This run uses the ASAP7 PDK with modified .lib files. The gates' delay, capacitance and power values were changed, so the results differ from those of the original ASAP7. The other PDK files (.lef, .gds, wire RC) are unchanged.

### src/rtl/mux_seq_pkg.sv
// Shared types, sizes and scan-order constants for the mux8 scan sequencer.
// MUX_SEQ_MSB_FIRST_EN selects scan order 7..0; undefined gives 0..7.
package mux_seq_pkg;

  typedef enum logic {
    IDLE = 1'b0,
    SCAN = 1'b1
  } state_e;

  localparam int SEL_W  = 3;
  localparam int NUM_IN = 8;
  // Wide enough for SEL_HOLD-1 over the legal range 1..16.
  localparam int HOLD_W = 4;

`ifdef MUX_SEQ_MSB_FIRST_EN
  localparam logic [SEL_W-1:0] FIRST_IDX = 3'd7;
  localparam logic [SEL_W-1:0] LAST_IDX  = 3'd0;
`else
  localparam logic [SEL_W-1:0] FIRST_IDX = 3'd0;
  localparam logic [SEL_W-1:0] LAST_IDX  = 3'd7;
`endif

  function automatic logic [SEL_W-1:0] next_idx(input logic [SEL_W-1:0] idx);
`ifdef MUX_SEQ_MSB_FIRST_EN
    return idx - 3'd1;
`else
    return idx + 3'd1;
`endif
  endfunction

endpackage

### src/rtl/mux_seq_hold_cnt.sv
// Select-hold down-counter: clear loads SEL_HOLD-1, last_o flags the final
// hold cycle of the current select value.
module mux_seq_hold_cnt
  import mux_seq_pkg::*;
#(
  parameter int SEL_HOLD = 1
) (
  input  logic clk,
  input  logic rst_n,
  input  logic clear_i,
  input  logic en_i,
  output logic last_o
);

  localparam logic [HOLD_W-1:0] RELOAD = HOLD_W'(SEL_HOLD - 1);

  logic [HOLD_W-1:0] cnt_q;

  always_ff @(posedge clk) begin
    if (!rst_n) begin
      cnt_q <= '0;
    end else if (clear_i) begin
      cnt_q <= RELOAD;
    end else if (en_i && (cnt_q != '0)) begin
      cnt_q <= cnt_q - 1'b1;
    end
  end

  assign last_o = (cnt_q == '0);

endmodule

### src/rtl/mux8_scan_seq.sv
// Parallel-to-serial sequencer wrapped around an external 8:1 mux.
// Scan order is 7..0 when MUX_SEQ_MSB_FIRST_EN is defined, else 0..7.
module mux8_scan_seq
  import mux_seq_pkg::*;
#(
  parameter int SEL_HOLD = 1
) (
  input  logic        clk,
  input  logic        rst_n,
  input  logic        in_valid,
  output logic        in_ready,
  input  logic [7:0]  in_data,
  output logic [7:0]  mux_i,
  output logic        S2,
  output logic        S1,
  output logic        S0,
  input  logic        z,
  output logic        sout,
  output logic        sout_valid,
  output logic        sout_first,
  output logic        sout_last,
  output logic        busy
);

  state_e              state_q;
  logic [SEL_W-1:0]    idx_q;
  logic [NUM_IN-1:0]   word_q;
  logic                sout_q;
  logic                sout_valid_q;
  logic                sout_first_q;
  logic                sout_last_q;

  logic hold_last;
  logic scanning;
  logic frame_end;
  logic accept;

  assign scanning  = (state_q == SCAN);
  assign frame_end = scanning && hold_last && (idx_q == LAST_IDX);
  assign in_ready  = rst_n && ((state_q == IDLE) || frame_end);
  assign accept    = in_valid && in_ready;

  mux_seq_hold_cnt #(
    .SEL_HOLD (SEL_HOLD)
  ) u_hold (
    .clk     (clk),
    .rst_n   (rst_n),
    .clear_i (accept || (scanning && hold_last)),
    .en_i    (scanning),
    .last_o  (hold_last)
  );

  always_ff @(posedge clk) begin
    if (!rst_n) begin
      state_q      <= IDLE;
      idx_q        <= '0;
      word_q       <= '0;
      sout_q       <= 1'b0;
      sout_valid_q <= 1'b0;
      sout_first_q <= 1'b0;
      sout_last_q  <= 1'b0;
    end else begin
      sout_valid_q <= 1'b0;
      sout_first_q <= 1'b0;
      sout_last_q  <= 1'b0;
      case (state_q)
        IDLE: begin
          if (accept) begin
            word_q  <= in_data;
            idx_q   <= FIRST_IDX;
            state_q <= SCAN;
          end
        end
        SCAN: begin
          if (hold_last) begin
            // z has had the full hold window to settle behind the select.
            sout_q       <= z;
            sout_valid_q <= 1'b1;
            sout_first_q <= (idx_q == FIRST_IDX);
            sout_last_q  <= (idx_q == LAST_IDX);
            if (idx_q == LAST_IDX) begin
              if (accept) begin
                word_q <= in_data;
                idx_q  <= FIRST_IDX;
              end else begin
                state_q <= IDLE;
              end
            end else begin
              idx_q <= next_idx(idx_q);
            end
          end
        end
        default: state_q <= IDLE;
      endcase
    end
  end

  assign mux_i        = word_q;
  assign {S2, S1, S0} = idx_q;
  assign sout         = sout_q;
  assign sout_valid   = sout_valid_q;
  assign sout_first   = sout_first_q;
  assign sout_last    = sout_last_q;
  assign busy         = scanning;

endmodule

### config.mk
export PLATFORM = asap7
export DESIGN_NAME = mux8_scan_seq
export DESIGN_NICKNAME = d
export VERILOG_FILES = /design/src/rtl/mux_seq_pkg.sv /design/src/rtl/mux_seq_hold_cnt.sv /design/src/rtl/mux8_scan_seq.sv
export SDC_FILE = /design/constraint.sdc
export NUM_CORES = 1
export LEC_CHECK = 0
export BUFFER_PORTS_ARGS = -buffer_cell BUFx3_ASAP7_75t_R
export CAP_MARGIN = 20
export CORE_ASPECT_RATIO = 1.25
export CORE_MARGIN = 1.2
export CORE_UTILIZATION = 35
export CORNER = TC
export CTS_CLUSTER_SIZE = 20
export DETAILED_ROUTE_END_ITERATION = 10
export GPL_ROUTABILITY_DRIVEN = 1
export PLACE_DENSITY = 0.58
export SYNTH_ARGS = -nofsm -noshare
export SYNTH_HDL_FRONTEND = slang
export SYNTH_SLANG_ARGS = --single-unit
export TC_NLDM_LIB_FILES = /design/modified/asap7sc7p5t_AO_RVT_TT_nldm_211120.lib /design/modified/asap7sc7p5t_INVBUF_RVT_TT_nldm_220122.lib /design/modified/asap7sc7p5t_OA_RVT_TT_nldm_211120.lib /design/modified/asap7sc7p5t_SIMPLE_RVT_TT_nldm_211120.lib /design/modified/asap7sc7p5t_SEQ_RVT_TT_nldm_220123.lib
### constraint.sdc
# times in ps, capacitances in fF
create_clock -name clk -period 830 [get_ports clk]
set_clock_uncertainty 5 [all_clocks]
set_input_delay 166 -clock clk [delete_from_list [all_inputs] [get_ports clk]]
set_output_delay 166 -clock clk [all_outputs]
set_load 0.5 [all_outputs]
### asap7_excerpts/config.mk
# Some lines of asap7/config.mk
# The design's config.mk overrides what is set with ?=.
export DONT_USE_CELLS          = *x1p*_ASAP7* *xp*_ASAP7*
export DONT_USE_CELLS          += SDF* ICG*
export PLACE_DENSITY ?= 0.60
export MIN_ROUTING_LAYER       ?= M2
export MIN_CLK_ROUTING_LAYER   ?= M4
export MAX_ROUTING_LAYER       ?= M7
### asap7_excerpts/tech.lef
# Some lines of asap7/lef/asap7_tech_1x_201209.lef
LAYER M2
  TYPE ROUTING ;
  DIRECTION HORIZONTAL ;
  WIDTH 0.018 ;
  PITCH 0.045 0.036 ;
END M2
LAYER M3
  TYPE ROUTING ;
  DIRECTION VERTICAL ;
  PITCH 0.036 ;
  WIDTH 0.018 ;
END M3
LAYER M4
  TYPE ROUTING ;
  DIRECTION HORIZONTAL ;
  PITCH 0.048 ;
  WIDTH 0.024 ;
END M4
LAYER M5
  TYPE ROUTING ;
  DIRECTION VERTICAL ;
  PITCH 0.048 ;
  WIDTH 0.024 ;
END M5
LAYER M6
  TYPE ROUTING ;
  DIRECTION HORIZONTAL ;
  PITCH 0.064 ;
  WIDTH 0.032 ;
END M6
LAYER M7
  TYPE ROUTING ;
  DIRECTION VERTICAL ;
  PITCH 0.064 ;
  WIDTH 0.032 ;
  TYPE ROUTING ;
  DIRECTION VERTICAL ;
END M7
# Some lines of asap7/lef/asap7sc7p5t_28_R_1x_220121a.lef
SITE asap7sc7p5t
  CLASS CORE ;
  SIZE 0.054 BY 0.270 ;
END asap7sc7p5t
### asap7_excerpts/setRC.tcl
# Some lines of asap7/setRC.tcl
# kohm/um and fF/um, for estimates until the routed wires are extracted.
set_layer_rc -layer M2 -resistance 4.62311E-02 -capacitance 1.84542E-01
set_layer_rc -layer M3 -resistance 3.63251E-02 -capacitance 1.53955E-01
set_layer_rc -layer M4 -resistance 2.03083E-02 -capacitance 1.89434E-01
set_layer_rc -layer M5 -resistance 1.93005E-02 -capacitance 1.71593E-01
set_layer_rc -layer M6 -resistance 1.18619E-02 -capacitance 1.76146E-01
set_layer_rc -layer M7 -resistance 1.25311E-02 -capacitance 1.47030E-01
set_wire_rc -signal -resistance 3.23151E-02 -capacitance 1.73323E-01
set_wire_rc -clock -resistance 5.13971E-02 -capacitance 1.44549E-01
### asap7_excerpts/modified/cells.lib
/* modified .lib (not the original values) */
/* Excerpt of the modified library that the flow read. It holds, for a selection of cell families,
   the type with the most instances after synthesis of the first run. It also covers part of the
   worst setup path after layout of the first run. Some of that path's arcs have their delay table,
   with only the index points near the path's slews and loads. Further tables are examples, with
   their first few index points only. All files have the units and conditions of the first.
   Everything else is left out. */
/* /design/modified/asap7sc7p5t_AO_RVT_TT_nldm_211120.lib (modified) */
library (asap7sc7p5t_AO_RVT_TT_nldm_211120) {
  delay_model : table_lookup;
  capacitive_load_unit (1,ff);
  leakage_power_unit : "1pW";
  time_unit : "1ps";
  voltage_unit : "1V";
  nom_voltage : 0.7;
  lu_table_template (delay_template_7x7_x1) {
    variable_1 : input_net_transition;
    variable_2 : total_output_net_capacitance;
  }
  power_lut_template (power_template_7x7_x1) {
    variable_1 : input_transition_time;
    variable_2 : total_output_net_capacitance;
  }
  cell (AO22x2_ASAP7_75t_R) {
    area : 0.1458;
    leakage_power () {
      value : 207.044;
    }
    pin (Y) {
      direction : output;
      function : "(A1 * A2) + (B1 * B2)";
      timing () {
        related_pin : "A1";
        timing_sense : positive_unate;
        timing_type : combinational;
        cell_rise (delay_template_7x7_x1) {
          index_1 ("5, 10");
          index_2 ("1.44, 2.88");
          values ( \
            "30.1974, 35.397", \
            "31.8168, 37.0117" \
          );
        }
      }
      internal_power () {
        related_pin : "B2";
        when : "(!A1 * !A2 * B1)";
        rise_power (power_template_7x7_x1) {
          index_1 ("5, 10, 20");
          index_2 ("1.44, 2.88");
          values ( \
            "0.156606, 0.164259", \
            "0.152954, 0.160089", \
            "0.144497, 0.151469" \
          );
        }
      }
    }
    pin (A1) {
      direction : input;
      capacitance : 0.739781;
    }
    pin (A2) {
      direction : input;
      capacitance : 0.810083;
    }
    pin (B1) {
      direction : input;
      capacitance : 0.791858;
    }
    pin (B2) {
      direction : input;
      capacitance : 0.848092;
    }
  }
}
/* /design/modified/asap7sc7p5t_INVBUF_RVT_TT_nldm_220122.lib (modified) */
library (asap7sc7p5t_INVBUF_RVT_TT_nldm_211120) {
  lu_table_template (delay_template_7x7_x1) {
    variable_1 : input_net_transition;
    variable_2 : total_output_net_capacitance;
  }
  power_lut_template (power_template_7x7_x1) {
    variable_1 : input_transition_time;
    variable_2 : total_output_net_capacitance;
  }
  cell (BUFx3_ASAP7_75t_R) {
    area : 0.08748;
    pin (Y) {
      direction : output;
      function : "A";
      timing () {
        related_pin : "A";
        timing_sense : positive_unate;
        timing_type : combinational;
        cell_rise (delay_template_7x7_x1) {
          index_1 ("10, 20, 40");
          index_2 ("1.44, 2.88");
          values ( \
            "16.4237, 18.723", \
            "19.5833, 21.8598", \
            "24.602, 26.9462" \
          );
        }
      }
    }
    pin (A) {
      direction : input;
      capacitance : 0.610702;
    }
  }
  cell (BUFx6f_ASAP7_75t_R) {
    area : 0.1458;
    leakage_power () {
      value : 249.656;
    }
    pin (Y) {
      direction : output;
      function : "A";
    }
    pin (A) {
      direction : input;
      capacitance : 1.16678;
    }
  }
  cell (INVx1_ASAP7_75t_R) {
    area : 0.04374;
    leakage_power () {
      value : 35.2996;
    }
    pin (Y) {
      direction : output;
      function : "!A";
      timing () {
        related_pin : "A";
        timing_sense : negative_unate;
        timing_type : combinational;
        cell_rise (delay_template_7x7_x1) {
          index_1 ("5, 10, 20");
          index_2 ("0.72, 1.44");
          values ( \
            "6.76901, 9.64443", \
            "8.52537, 11.3836", \
            "11.3613, 14.9632" \
          );
        }
      }
      internal_power () {
        related_pin : "A";
        rise_power (power_template_7x7_x1) {
          index_1 ("5, 10");
          index_2 ("0.72, 1.44");
          values ( \
            "0.14346, 0.147213", \
            "0.13716, 0.140701" \
          );
        }
      }
    }
    pin (A) {
      direction : input;
      capacitance : 0.725316;
    }
  }
}
/* /design/modified/asap7sc7p5t_OA_RVT_TT_nldm_211120.lib (modified) */
library (asap7sc7p5t_OA_RVT_TT_nldm_211120) {
  lu_table_template (delay_template_7x7_x1) {
    variable_1 : input_net_transition;
    variable_2 : total_output_net_capacitance;
  }
  cell (OA211x2_ASAP7_75t_R) {
    area : 0.11664;
    leakage_power () {
      value : 153.693;
    }
    pin (Y) {
      direction : output;
      function : "(A1 * B * C) + (A2 * B * C)";
      timing () {
        related_pin : "A1";
        timing_sense : positive_unate;
        timing_type : combinational;
        cell_rise (delay_template_7x7_x1) {
          index_1 ("5, 10, 20");
          index_2 ("1.44, 2.88, 5.76");
          values ( \
            "36.4689, 42.2727, 51.9628", \
            "38.4222, 44.2333, 53.9119", \
            "42.7127, 48.5029, 58.1529" \
          );
        }
      }
    }
    pin (A1) {
      direction : input;
      capacitance : 0.551544;
    }
    pin (A2) {
      direction : input;
      capacitance : 0.584106;
    }
    pin (B) {
      direction : input;
      capacitance : 0.445008;
    }
    pin (C) {
      direction : input;
      capacitance : 0.457033;
    }
  }
}
/* /design/modified/asap7sc7p5t_SIMPLE_RVT_TT_nldm_211120.lib (modified) */
library (asap7sc7p5t_SIMPLE_RVT_TT_nldm_211120) {
  lu_table_template (delay_template_7x7_x1) {
    variable_1 : input_net_transition;
    variable_2 : total_output_net_capacitance;
  }
  cell (AND4x1_ASAP7_75t_R) {
    area : 0.10206;
    leakage_power () {
      value : 69.0958;
    }
    pin (Y) {
      direction : output;
      function : "(A * B * C * D)";
    }
    pin (A) {
      direction : input;
      capacitance : 0.618405;
    }
    pin (B) {
      direction : input;
      capacitance : 0.574622;
    }
    pin (C) {
      direction : input;
      capacitance : 0.571276;
    }
    pin (D) {
      direction : input;
      capacitance : 0.59049;
    }
  }
  cell (AND4x2_ASAP7_75t_R) {
    area : 0.11664;
    pin (Y) {
      direction : output;
      function : "(A * B * C * D)";
      timing () {
        related_pin : "A";
        timing_sense : positive_unate;
        timing_type : combinational;
        cell_rise (delay_template_7x7_x1) {
          index_1 ("80, 160");
          index_2 ("1.44, 2.88, 5.76");
          values ( \
            "48.1024, 52.6208, 59.9624", \
            "60.3843, 65.0556, 72.3731" \
          );
        }
      }
    }
    pin (A) {
      direction : input;
      capacitance : 0.617866;
    }
    pin (B) {
      direction : input;
      capacitance : 0.573201;
    }
    pin (C) {
      direction : input;
      capacitance : 0.57063;
    }
    pin (D) {
      direction : input;
      capacitance : 0.588449;
    }
  }
  cell (NAND2x1_ASAP7_75t_R) {
    area : 0.08748;
    leakage_power () {
      value : 58.3907;
    }
    pin (Y) {
      direction : output;
      function : "(!A) + (!B)";
      timing () {
        related_pin : "A";
        timing_sense : negative_unate;
        timing_type : combinational;
        cell_rise (delay_template_7x7_x1) {
          index_1 ("5, 10");
          index_2 ("0.72, 1.44");
          values ( \
            "12.1412, 15.6093", \
            "14.1482, 17.7302" \
          );
        }
      }
    }
    pin (A) {
      direction : input;
      capacitance : 1.42586;
    }
    pin (B) {
      direction : input;
      capacitance : 1.42608;
    }
  }
  cell (NOR2x1_ASAP7_75t_R) {
    area : 0.08748;
    leakage_power () {
      value : 68.1121;
    }
    pin (Y) {
      direction : output;
      function : "(!A * !B)";
      timing () {
        related_pin : "B";
        timing_sense : negative_unate;
        timing_type : combinational;
        cell_rise (delay_template_7x7_x1) {
          index_1 ("40, 80");
          index_2 ("0.72, 1.44, 2.88");
          values ( \
            "15.9891, 20.8222, 28.4178", \
            "20.2983, 26.8852, 37.0268" \
          );
        }
        cell_fall (delay_template_7x7_x1) {
          index_1 ("10, 20, 40");
          index_2 ("1.44, 2.88, 5.76");
          values ( \
            "11.7725, 16.7737, 26.2943", \
            "15.1308, 20.2643, 29.885", \
            "19.9659, 26.7284, 37.1217" \
          );
        }
      }
    }
    pin (A) {
      direction : input;
      capacitance : 1.29175;
    }
    pin (B) {
      direction : input;
      capacitance : 1.31216;
    }
  }
  cell (OR3x1_ASAP7_75t_R) {
    area : 0.08748;
    leakage_power () {
      value : 81.9928;
    }
    pin (Y) {
      direction : output;
      function : "(A) + (B) + (C)";
      timing () {
        related_pin : "A";
        timing_sense : positive_unate;
        timing_type : combinational;
        cell_rise (delay_template_7x7_x1) {
          index_1 ("5, 10");
          index_2 ("0.72, 1.44, 2.88");
          values ( \
            "17.9613, 22.0927, 29.9439", \
            "20.2235, 24.3471, 32.2107" \
          );
        }
      }
    }
    pin (A) {
      direction : input;
      capacitance : 0.603339;
    }
    pin (B) {
      direction : input;
      capacitance : 0.564123;
    }
    pin (C) {
      direction : input;
      capacitance : 0.564415;
    }
  }
  cell (XOR2x2_ASAP7_75t_R) {
    area : 0.16038;
    leakage_power () {
      value : 193.829;
    }
    pin (Y) {
      direction : output;
      function : "(A * !B) + (!A * B)";
      timing () {
        related_pin : "A";
        timing_sense : positive_unate;
        timing_type : combinational;
        when : "!B";
        cell_rise (delay_template_7x7_x1) {
          index_1 ("5, 10");
          index_2 ("1.44, 2.88, 5.76");
          values ( \
            "28.4447, 33.2688, 41.5365", \
            "29.9343, 34.7551, 43.0226" \
          );
        }
      }
    }
    pin (A) {
      direction : input;
      capacitance : 1.23392;
    }
    pin (B) {
      direction : input;
      capacitance : 1.30252;
    }
  }
}
/* /design/modified/asap7sc7p5t_SEQ_RVT_TT_nldm_220123.lib (modified) */
library (asap7sc7p5t_SEQ_RVT_TT_nldm_220123) {
  lu_table_template (delay_template_7x7) {
    variable_1 : input_net_transition;
    variable_2 : total_output_net_capacitance;
  }
  power_lut_template (passive_power_template_7x1) {
    variable_1 : input_transition_time;
  }
  cell (DFFHQNx1_ASAP7_75t_R) {
    area : 0.2916;
    leakage_power () {
      value : 204.466;
    }
    pin (QN) {
      direction : output;
      function : "IQN";
      timing () {
        related_pin : "CLK";
        timing_sense : non_unate;
        timing_type : rising_edge;
        cell_rise (delay_template_7x7) {
          index_1 ("10, 20, 40");
          index_2 ("2.88, 5.76");
          values ( \
            "89.0703, 108.364", \
            "93.7956, 113.091", \
            "101.638, 120.927" \
          );
        }
      }
    }
    pin (CLK) {
      direction : input;
      capacitance : 0.517462;
      internal_power () {
        when : "(!D * !QN)";
        fall_power (passive_power_template_7x1) {
          index_1 ("5, 10, 20");
          values ( \
            "0.677128, 0.673078, 0.666117" \
          );
        }
      }
    }
    pin (D) {
      direction : input;
      capacitance : 0.609116;
    }
    ff (IQN,IQNN) {
      clocked_on : "CLK";
      next_state : "!D";
    }
  }
}
# results with the modified .lib
======== Yosys cells after proc, flatten, opt, wreduce, memory -nomap -nowiden ========
Index checks and enable logic that the tools add are counted.
word-level totals
  flip-flop bits (word level) ............. 20
  bits of input ports ..................... 12
  output and inout bits ................... 17
  word-level logic and storage cells ...... 43
cells by class
  $add $sub $neg .......................... 2
  equal/unequal tests ..................... 3
  muxes and demuxes ....................... 13
  bitwise gates (word level) .............. 2
  reductions and logical operators ........ 15
operator list
  cell                                                                     count
  8-bit two-way mux                                                        3
  8-bit case mux with 2 select lines                                       1
  3-bit two-way mux                                                        3
  3-bit case mux with 2 select lines                                       1
  2-bit AND reduction                                                      3
  1-bit logical AND                                                        5
  4-bit zero test                                                          1
  1-bit two-way mux                                                        4
  2-bit by 1-bit inequality test with 1-bit output, second input constant  2
  4-bit nonzero test                                                       1
  4-bit by 1-bit subtractor with 4-bit output, second input constant       1
  3-bit by 1-bit adder with 3-bit output, second input constant            1
  3-bit == test, second input constant                                     1
  3-bit zero test                                                          1
  3-bit AND reduction                                                      1
  1-bit logical OR                                                         2
  1-bit NOT                                                                2
  1-bit case mux with 2 select lines                                       1
  2-bit OR reduction                                                       1

======== Longest topological paths before layout ========
Gate-level depths: netlist of the first run.
  depth after elaboration ................. 10
  depth in mapped cells ................... 6

======== Cells and area by module ========
Synthesis of the first run repeated with hierarchy kept, for this count alone.
unflattened totals
  cells, all modules ...................... 102
  area total of the unflattened synthesis .. 13.472 um^2
modules (own cells, without submodules)
  module            instances  cells an instance  area an instance (um^2)
  mux8_scan_seq     1          80                 10.556
  mux_seq_hold_cnt  1          22                 2.916

======== Worst setup path before layout of the first run ========
Ideal clock, no wire load.
  path type ............................... input to output
  start ................................... input rst_n
  end ..................................... output in_ready
  data arrival time ....................... 214.1 ps
  path slack .............................. 444.9 ps
  stages on the path ...................... 3
  buffers on the path ..................... 1
  cells stage by stage .................... BUFx3 INVx1 NOR2x1
on the way
  cells in the longest elaborated chain, start to end .. 1
ends and longest elaborated chain
  item               RTL line             RTL
  from (decl)        mux8_scan_seq.sv:9   input logic rst_n,
  1-bit logical AND  mux8_scan_seq.sv:40  assign in_ready = rst_n && ((state_q == IDLE) || frame_end);
  to (decl)          mux8_scan_seq.sv:11  output logic in_ready,
No other way between the ends.

======== Worst setup path in the final report of the first run ========
  start ................................... register u_hold.cnt_q[1]
  end ..................................... output in_ready
on the way
  cells in the longest elaborated chain, start to end .. 5
ends and longest elaborated chain
  item                            RTL line                RTL
  from (decl)                     mux_seq_hold_cnt.sv:17  logic [HOLD_W-1:0] cnt_q;
  from (signal assigned)          mux_seq_hold_cnt.sv:25  cnt_q <= cnt_q - 1'b1;
  4-bit zero test                 mux_seq_hold_cnt.sv:29  assign last_o = (cnt_q == '0);
  1-bit logical AND (2 in a row)  mux8_scan_seq.sv:39     assign frame_end = scanning && hold_last && (idx_q == LAST_IDX);
  1-bit logical OR                mux8_scan_seq.sv:40
  1-bit logical AND               mux8_scan_seq.sv:40
No other way between the ends.

======== The excerpt's cells in the synthesized netlist of the first run ========
instances and area
  cell type         count  area of all instances (um^2)
  DFFHQNx1          20     5.832
  INVx1             19     0.831
  AO22x2            8      1.166
  BUFx6f            5      0.729
  OA211x2           4      0.467
  NOR2x1            4      0.350
  OR3x1             4      0.350
  AND4x1            3      0.306
  BUFx3             3      0.262
  AND4x2            2      0.233
  NAND2x1           2      0.175
  XOR2x2            1      0.160
  other types (13)  20     2.129
  all cells         95     12.991

======== Worst setup path after layout of the first run, arc by arc ========
Extracted parasitics: loads include the wires, and delays are computed at the effective capacitance, not at the whole load.
launch
  path type ............................... register to output
  launch clock arrival .................... 43.5 ps
arcs
  cell type  pins       edges         wire delay to the input (ps)  slew at the input (ps)  output load (fF)  arc delay (ps)  output arrival (ps)
  DFFHQNx1   CLK to QN  rise to rise  0.0                           32.3                    5.65              117.0           160.5
  AND4x2     A to Y     rise to rise  0.3                           88.8                    4.19              57.1            217.9
  AND3x4     B to Y     rise to rise  0.6                           29.5                    3.51              32.0            250.4
  NOR2x1     B to Y     rise to fall  0.2                           15.5                    2.14              16.0            266.6
  NOR2x1     B to Y     fall to rise  0.2                           50.9                    0.75              17.4            284.2
  BUFx3      A to Y     rise to rise  0.1                           20.9                    0.70              18.6            302.9
at the end point
  data arrival time ....................... 302.9 ps
  required time ........................... 659.0 ps
  path slack .............................. 356.1 ps

# results with the modified .lib
==> results by group, run 1 <==
Cells and area
  – Synthesis-to-finish area growth: 23.7%
  – Area of the multi-input gates: 5.28 µm²
  – Antenna Cells: 0
  – Reg area: 5.83 µm²
  – Fin area: 16.1 µm²
  – Fillers: 194
  – Core Util, Final: 45.9%
  – Post-Layout Cell Count: 166
  – Nets: 132
  – Share of cells above drive strength 1: 46.6%

Clock network
  – Hold Buf Count CTS: 0
  – Post_cts resized: 0
  – H-tree depth reported by CTS: 1
  – CTS buffer count: 3
  – Clock Sinks: 20
  – CTS root buffer: BUFx2
  – Worst skew pair latency: 44 ps
  – CTS Buffer Depth: 2
  – Post CTS Setup Buffer Count: 0
  – CTS tree: done
  – Clk slew on worst S/H paths: 33 ps

Floorplan
  – Die X-Extent: 7.85 µm
  – Placement Rows: 24
  – DIE AREA: 72.3 µm²
  – I/O Pins: 29
  – Core area: 35.0 µm²
  – Height of the die: 9.21 µm
  – Initial Util: 37.1%

Drt
  – DR vias/cell: 5.26
  – WL/cell: 1.37 µm
  – Pre-antenna DRT Iters: 2
  – Vias: 873
  – Number of routed nets with antenna violations: 0
  – Drt total wl: 227 µm
  – Initial DRC Count: 1
  – # DRC: 0

Min path
  – Hold/Removal Path Class: reg -> reg
  – Worst hold path startpoint: idx_q[2]$_SDFFE_PN0P_

Power and ir drop
  – Leakage Power: 11.6 nW
  – Peak supply drop: 1.29 mV
  – Overall power: 0.0569 mW
  – P per Cell Area: 3540 nW/µm²

Timing
  – Max_slew headroom: 46.9%
  – Hold Violations, Final: 0
  – Final critical-path required period: 474 ps
  – Max Clock Freq: 2.11 GHz
  – WHS: 84.0 ps
  – Post-route setup TNS: 0 ps
  – Final Cycle Share: 57.1%
  – Post-route setup slack: 356 ps
  – Worst Max-Slew Pin Slew: 170 ps
  – RSZ-0062 raised after global routing: false
  – Final setup viols: 0
  – Final slew viol count: 0

Setup path
  – Cell family with most CP delay: simple AND/OR/NAND/NOR gates
  – Critical path data arrival time: 303 ps
  – Max stage delay on crit path: 117 ps
  – Crit Path Class: reg -> out
  – Worst Setup SP: u_hold.cnt_q[1]$_SDFFE_PP0P_
  – CP max-delay cell: DFFHQNx1
  – Most used cell, CP: NOR2x1
  – RR Startpoint: busy$_SDFF_PN0_
  – CP required: 659 ps
  – Worst-path cell chain: AND4x2 > AND3x4 > NOR2x1 > NOR2x1 > BUFx3
  – CP Launch Type: register
  – Buf/Inv on CP: 1
  – Worst Setup End Kind: output pin
  – Largest fanout on the critical path: 6

Yosys
  – Netlist cell types: 25
  – Cell Area, Synth: 13.0 µm²
  – Warning count from the yosys run: 1
  – #FFs+latches synth: 20
  – Sequential area share after synthesis: 44.9%
  – Cell count after synthesis: 95
  – Top post-synthesis cells by count: 20 x DFFHQNx1, 19 x INVx1, 8 x AO22x2
  – FFs w/ async S/R, synth: 0%
  – Post-Synthesis Net Count: 107
  – Synth area leaders: DFFHQNx1 45%, AO22x2 9.0%, INVx1 6.4%, BUFx6f 5.6%, OA211x2 3.6%
  – Top-count cell post-synth: DFFHQNx1
  – Mean Syn Cell Area: 0.137 µm²
  – Post-synth top area share: 44.9%
  – Synth area leader: DFFHQNx1
  – Top_reg_cell synth: DFFHQNx1

Global route
  – GRT Residual Overflow: 0
  – Vias in the first global route: 820
  – Largest net degree at the start of global routing: 14
  – First-pass GRT wire length: 376 µm
  – Total track usage: 4.05%

Run status
  – Status: complete, no violations

Place
  – Placement Setup Slack: 405 ps
  – Buffers added on ports: 28
  – HPWL after DPL: 182 µm
  – Placed insts: 163
  – GPL Wtd Cong: 0.444
  – Dpl cell area: 15.8 µm²

Run
  – Max-Cap Viols: 0
placed cells by master, fill, tap and decap left out, types with 2 or more instances in the layout:
cell type and n:
BUFx3 28, DFFHQNx1 20, INVx1 19, AO22x2 8
NOR2x1 4, OA211x2 4, OR3x1 4, OA21x2 4
AND4x1 3, BUFx2 3, AND4x2 2, AO21x1 2
OAI21x1 2, AND2x2 2, NAND2x1 2, AND3x1 2
per-layer routing:
layer	global-route usage (%)	vias to the layer above	routed length, µm
M3	7.55	39	103
M5	1.41	0	5
M4	2.23	12	29
M7	0	-	0
M6	0	0	0
M1	-	362	-
M2	8.64	460	88
worst paths after layout:
kind / end / slack (ps) / depth (start not counted)
worst min-delay path: sout_first$_SDFF_PN0_ / 84 / 1
worst max-delay path: in_ready / 356 / 5
worst min register to register: sout_first$_SDFF_PN0_ / 84 / 1
worst max register to register: mux_i[7]$_SDFFE_PN0P_ / 445 / 3
layout make-up:
cell class                 instances  area share, %
tap                               48           8.71
multi-input combinational         47           32.8
sequential                        20           36.3
clock buffer                       3           1.36
inverter                          20           5.54
timing repair buffer              28           15.2
state kept, by name (all words and copies together) (netlist names):
register      flops
sout_first        1
sout_last         1
sout_valid        1
mux_i             8
u_hold.cnt_q      4
idx_q             3
sout              1
busy              1
logic make-up after synthesis:
kind of cell | share of synthesized area [%]
AOI/OAI and AO/OA | 21.9
and+or+nand+nor | 17.5
buffers and inverters | 14.5
DFF | 44.9
xor gates and xnor gates | 1.23
report_power, final:
| part | internal [mW] | total, mW | leakage [nW] | switching (mW) |
|---|---|---|---|---|
| Clock | 0.00323 | 0.0119 | 0.125 | 0.00862 |
| Sequential | 0.0353 | 0.0365 | 3.97 | 0.00121 |
| Combinational | 0.00477 | 0.00853 | 7.52 | 0.00375 |
(Power assumes the default switching activity.)
==> inputs of run 2 (changes only) <==
Clock period 830 ps to 450 ps, I/O delays scaled along.
# results with the modified .lib
==> run 2 against run 1 <==
  * Setup slack got worse by 300 ps
  * Clock-buffer cell count increased by 1
  * Flip-flop and latch count unchanged
  * Design area increased by 1.3%
  * Core utilization increased by 0.58 points
  * Critical path depth unchanged
  * Register-to-register slack got worse by 360 ps
  * Total power increased by 92%
  * Global-route usage increased by 0.069 points
  * Via count decreased by 0.57%
  * Sequential share of layout area decreased by 0.46 points
  * Hold slack got worse by 33 ps
==> results by group, run 2 (synthesis results as in run 1) <==
Run status
  – Status: complete, no violations (unchanged)

Drt
  – # DRC: 0 (unchanged)
  – Vias: 868 (was 873)
  – DR vias/cell: 5.17 (was 5.26)
  – Pre-antenna DRT Iters: 2 (unchanged)
  – M3 wire len: 95 µm (was 103 µm)
  – WL/cell: 1.35 µm (was 1.37 µm)
  – Initial DRC Count: 14 (was 1)
  – Drt total wl: 226 µm (was 227 µm)
  – Wire length on M2: 91 µm (was 88 µm)
  – Number of routed nets with antenna violations: 0 (unchanged)
  – M4 Wirelength: 29 µm (unchanged)

Power and ir drop
  – P per Cell Area: 6700 nW/µm² (was 3540 nW/µm²)
  – Peak supply drop: 1.79 mV (was 1.29 mV)
  – Leakage Power: 11.8 nW (was 11.6 nW)
  – Overall power: 0.109 mW (was 0.0569 mW)

Cells and area
  – Nets: 133 (was 132)
  – Synthesis-to-finish area growth: 25.3% (was 23.7%)
  – Most frequent cells in the layout: 29 x BUFx3, 20 x DFFHQNx1, 19 x INVx1, 8 x AO22x2 (was 28 x BUFx3, 20 x DFFHQNx1, 19 x INVx1, 8 x AO22x2)
  – Max reg flops: 8 (unchanged)
  – Share of cells above drive strength 1: 47.5% (was 46.6%)
  – Core Util, Final: 46.5% (was 45.9%)
  – Most common cell after layout, fill and taps aside: BUFx3 (unchanged)
  – Antenna Cells: 0 (unchanged)

Clock network
  – Clock Sinks: 20 (unchanged)
  – CTS buffer count: 3 (unchanged)
  – Worst skew pair latency: 45 ps (was 44 ps)
  – Clk slew on worst S/H paths: 34 ps (was 33 ps)
  – CTS root buffer: BUFx2 (unchanged)
  – H-tree depth reported by CTS: 1 (unchanged)
  – Post_cts resized: 0 (unchanged)
  – CTS tree: done (unchanged)
  – Post CTS Setup Buffer Count: 0 (unchanged)
  – Hold Buf Count CTS: 0 (unchanged)
  – CTS Buffer Depth: 2 (unchanged)

Setup path
  – Largest fanout on the critical path: 6 (unchanged)
  – Worst R2R End: u_hold.cnt_q[2]$_SDFFE_PP0P_ (was mux_i[7]$_SDFFE_PN0P_)
  – Worst Setup End Kind: output pin (unchanged)
  – Critical path data arrival time: 301 ps (was 303 ps)
  – R2R depth: 4 (was 3)
  – CP Launch Type: register (unchanged)
  – R2r setup slk: 86 ps (was 445 ps)
  – Crit Path Class: reg -> out (unchanged)
  – CP required: 355 ps (was 659 ps)
  – RR Startpoint: u_hold.cnt_q[1]$_SDFFE_PP0P_ (was busy$_SDFF_PN0_)

Place
  – HPWL after DPL: 178 µm (was 182 µm)
  – GPL Wtd Cong: 0.457 (was 0.444)
  – Buffers added on ports: 28 (unchanged)

Min path
  – Worst hold path startpoint: in_data[2] (was idx_q[2]$_SDFFE_PN0P_)
  – Hold/Removal Path Class: in -> reg (was reg -> reg)
  – WHS Endpoint: mux_i[2]$_SDFFE_PN0P_ (was sout_first$_SDFF_PN0_)
  – Worst hold stages: 2 (was 1)

Floorplan
  – Die X-Extent: 7.85 µm (unchanged)
  – Height of the die: 9.21 µm (unchanged)
  – Initial Util: 37.1% (unchanged)
  – Core area: 35.0 µm² (unchanged)
  – I/O Pins: 29 (unchanged)
  – DIE AREA: 72.3 µm² (unchanged)
  – Placement Rows: 24 (unchanged)

Global route
  – GRT Residual Overflow: 0 (unchanged)
  – Vias in the first global route: 825 (was 820)
  – Total track usage: 4.12% (was 4.05%)
  – Largest net degree at the start of global routing: 14 (unchanged)
  – First-pass GRT wire length: 375 µm (was 376 µm)

Timing
  – Max Clock Freq: 2.52 GHz
  – Final Cycle Share: 88.1%
  – Worst Max-Slew Pin Slew: 140 ps (was 170 ps)
  – Final slew viol count: 0 (unchanged)
  – RSZ-0062 raised after global routing: false (unchanged)
  – Hold Violations, Final: 0 (unchanged)
  – Max_slew headroom: 56.4% (was 46.9%)
  – Final critical-path required period: 396 ps
  – Post-route setup TNS: 0 ps (unchanged)
  – Final setup viols: 0 (unchanged)

Run
  – Max-Cap Viols: 0 (unchanged)
run 2: worst max path at each step:
stage / cells after the start / endpoint / slack (ps) / startpoint
2_1_floorplan: 5 / mux_i[0]$_SDFFE_PN0P_ / 154 / idx_q[0]$_SDFFE_PN0P_
3_3_place_gp: 4 / u_hold.cnt_q[2]$_SDFFE_PP0P_ / 90 / u_hold.cnt_q[1]$_SDFFE_PP0P_
3_5_place_dp: 4 / u_hold.cnt_q[2]$_SDFFE_PP0P_ / 89 / u_hold.cnt_q[1]$_SDFFE_PP0P_
4_1_cts: 5 / in_ready / 52 / u_hold.cnt_q[1]$_SDFFE_PP0P_
5_1_grt: 5 / in_ready / 42 / u_hold.cnt_q[1]$_SDFFE_PP0P_
6_report: 5 / in_ready / 54 / u_hold.cnt_q[1]$_SDFFE_PP0P_
run 2: cell type report:
type,instances,area (µm²)
multi-input cells,47,5.28
fillers,185,18.7
flip-flops and latches,20,5.83
repair buffers,29,2.54
well taps,48,1.40
clock buffers,4,0.335
inverters,20,0.889
run 2: critical path, stage by stage, from the launching register on:
cell      delay [ps]
DFFHQNx1         118
AND4x2            57
AND3x4            32
NOR2x1            16
NOR2x1            14
BUFx3             17
run 2: routing by layer:
| metal | up-vias | track usage (%) | share of wire (%) |
|---|---|---|---|
| M1 | 365 | - | - |
| M2 | 442 | 9.16 | 40 |
| M3 | 46 | 7.04 | 42 |
| M4 | 15 | 2.06 | 13 |
| M5 | 0 | 2.09 | 4.4 |
| M6 | 0 | 0 | 0 |
| M7 | - | 0 | 0 |
run 2: through the flow:
stage	area [µm²]	hold WS, ps	worst slack, ps	cells
floorplan	13.0	76.7	154	95
global placement	15.9	86.6	89.7	164
detailed placement	15.9	81.0	88.6	164
CTS	16.3	48.8	52.5	168
global route	16.3	46.5	41.6	168
finish	16.3	51.1	53.6	168
run 2: report_power, final:
part / internal (mW) / total, mW / switching [mW]
registers: 0.0650 / 0.0665 / 0.00143
clock network: 0.00931 / 0.0259 / 0.0166
logic: 0.00888 / 0.0166 / 0.00776
total: 0.0832 / 0.109 / 0.0258
==> inputs of run 3 (changes only) <==
Settings changed: GPL_TIMING_DRIVEN set to 0, REMOVE_ABC_BUFFERS set to 1.
# results with the modified .lib
==> run 3 against run 2 <==
  * Die area unchanged
  * Total power about the same
  * Register-to-register slack got worse by 25 ps
  * Via count increased by 2.0%
  * Sequential power increased by 1%
  * Core utilization decreased by 0.25 points
  * Setup slack got worse by 5.9 ps
  * Global-route usage about the same
  * Critical path type unchanged
==> results by group, run 3 (synthesis results as in run 1) <==
Power and ir drop
  – Internal power: 0.0832 mW (about the same)
  – Sw power: 0.0259 mW (was 0.0258 mW)
  – Overall power: 0.109 mW (about the same)
  – Clk pwr share: 23.8% (was 23.7%)
  – Peak supply drop: 2.30 mV (was 1.79 mV)
  – P per Cell Area: 6740 nW/µm² (was 6700 nW/µm²)
  – Leakage Power: 11.7 nW (was 11.8 nW)
  – Share of power burned in registers: 61.8% (was 61.0%)
  – Switching Share: 23.7% (was 23.6%)
  – Gate power share: 14.4% (was 15.3%)

Timing
  – Max Clock Freq: 2.49 GHz (was 2.52 GHz)
  – Post-route setup TNS: 0 ps (unchanged)
  – Final Cycle Share: 89.4% (was 88.1%)
  – RSZ-0062 raised after global routing: false (unchanged)
  – Hold Violations, Final: 0 (unchanged)
  – Max_slew headroom: 47.2% (was 56.4%)
  – Final critical-path required period: 402 ps (was 396 ps)
  – Worst Max-Slew Pin Slew: 169 ps (was 140 ps)
  – Final slew viol count: 0 (unchanged)
  – Final setup viols: 0 (unchanged)

Floorplan
  – Height of the die: 9.21 µm (unchanged)
  – DIE AREA: 72.3 µm² (unchanged)
  – I/O Pins: 29 (unchanged)
  – Placement Rows: 24 (unchanged)
  – Die X-Extent: 7.85 µm (unchanged)
  – Initial Util: 37.1% (unchanged)
  – Core area: 35.0 µm² (unchanged)

Setup path
  – CP Launch Type: register (unchanged)
  – Most used cell, CP: NOR2x1 (unchanged)
  – CP required: 355 ps (about the same)
  – Max stage delay on crit path: 119 ps (was 118 ps)
  – CP max-delay cell: DFFHQNx1 (unchanged)
  – Crit Path Class: reg -> out (unchanged)
  – Worst Setup End Kind: output pin (unchanged)
  – R2R depth: 3 (was 4)
  – Worst-path cell chain: AND4x2 > AND3x4 > NOR2x1 > NOR2x1 > BUFx3 (unchanged)
  – Largest fanout on the critical path: 6 (unchanged)
  – Critical path data arrival time: 307 ps (was 301 ps)
  – R2r setup slk: 61 ps (was 86 ps)

Drt
  – Top Layer Used: M5 (unchanged)
  – Pre-antenna DRT Iters: 2 (unchanged)
  – # DRC: 0 (unchanged)
  – Drt total wl: 228 µm (was 226 µm)
  – M3 wire len: 95 µm (unchanged)
  – WL/cell: 1.37 µm (was 1.35 µm)
  – Vias: 885 (was 868)
  – Initial DRC Count: 26 (was 14)
  – M4 Wirelength: 26 µm (was 29 µm)
  – Number of routed nets with antenna violations: 0 (unchanged)
  – DR vias/cell: 5.30 (was 5.17)
  – Wire length on M2: 91 µm (unchanged)

Cells and area
  – Share of cells above drive strength 1: 47.1% (was 47.5%)
  – Nets: 132 (was 133)
  – Most frequent cells in the layout: 28 x BUFx3, 20 x DFFHQNx1, 19 x INVx1, 8 x AO22x2 (was 29 x BUFx3, 20 x DFFHQNx1, 19 x INVx1, 8 x AO22x2)
  – Synthesis-to-finish area growth: 24.6% (was 25.3%)
  – Most common cell after layout, fill and taps aside: BUFx3 (unchanged)
  – Antenna Cells: 0 (unchanged)
  – Max reg flops: 8 (unchanged)

Clock network
  – CTS root buffer: BUFx2 (unchanged)
  – Clock Sinks: 20 (unchanged)
  – CTS tree: done (unchanged)
  – CTS Buffer Depth: 2 (unchanged)
  – Worst skew pair latency: 45 ps (about the same)
  – Post_cts resized: 0 (unchanged)
  – H-tree depth reported by CTS: 1 (unchanged)
  – CTS buffer count: 3 (unchanged)
  – Clk slew on worst S/H paths: 35 ps (was 34 ps)
  – Hold Buf Count CTS: 0 (unchanged)
  – Post CTS Setup Buffer Count: 0 (unchanged)

Min path
  – Worst hold stages: 2 (unchanged)
  – Hold/Removal Path Class: in -> reg (unchanged)

Global route
  – Largest net degree at the start of global routing: 14 (unchanged)
  – Total track usage: 4.11% (was 4.12%)
  – Vias in the first global route: 885 (was 825)
  – GRT Residual Overflow: 0 (unchanged)
  – First-pass GRT wire length: 384 µm (was 375 µm)

Place
  – Buffers added on ports: 28 (unchanged)
  – HPWL after DPL: 174 µm (was 178 µm)
  – GPL Wtd Cong: 0.445 (was 0.457)

Run
  – Max-Cap Viols: 0 (unchanged)

Run status
  – Status: complete, no violations (unchanged)
## run 3: cell types whose count changed in the layout (fill, tap and decap cells not counted), sizes merged
cell,delta
BUF,-1
## run 3: stage by stage
| stage | utilization (%) | hold WS [ps] | cell area [µm²] | std cells | worst slack (ps) |
|---|---|---|---|---|---|
| floorplan | - | 76.8 | 12.0 | 87 | 93.5 |
| global placement | 45.3 | 83.4 | 15.8 | 163 | 66.4 |
| detailed placement | 45.3 | 82.2 | 15.8 | 163 | 60.4 |
| CTS | 46.3 | 49.6 | 16.2 | 167 | 47.9 |
| global route | 46.3 | 47.2 | 16.2 | 167 | 36.0 |
| finish | 46.3 | 50.5 | 16.2 | 167 | 47.7 |
## run 3: power by group through the flow
stage / registers (mW) / logic, mW / clock network (mW)
after floorplan: 0.0698 / 0.00902 / 0
after global placement: 0.0700 / 0.0157 / 0
after detailed placement: 0.0701 / 0.0158 / 0
after CTS: 0.0673 / 0.0159 / 0.0266
after global routing: 0.0675 / 0.0168 / 0.0280
final: 0.0673 / 0.0157 / 0.0260
## run 3: path summary, 6_finish.rpt
path	startpoint	to
max	u_hold.cnt_q[1]$_SDFFE_PP0P_	in_ready
min	in_data[7]	mux_i[7]$_SDFFE_PN0P_
max reg2reg	busy$_SDFF_PN0_	mux_i[0]$_SDFFE_PN0P_
min reg2reg	idx_q[2]$_SDFFE_PN0P_	sout_first$_SDFF_PN0_
## run 3: cell type report
cell class / instances / area (µm²)
inverters: 20 / 0.889
fillers: 189 / 18.8
well taps: 48 / 1.40
repair buffers: 28 / 2.45
flip-flops and latches: 20 / 5.83
clock buffers: 4 / 0.335
multi-input cells: 47 / 5.28
## run 3: critical path: cells and delay by family (launching register included)
kind	cells	cell delay (ps)
and+or+nand+nor	4	123
DFF	1	119
buffers and inverters	1	18
## run 3: metal layers
layer  vias to the layer above  global-route usage, %
M7                           -                      0
M6                           0                      0
M5                           0                   2.49
M4                          17                   1.47
M3                          44                   6.42
M2                         461                   10.0
M1                         363                      -
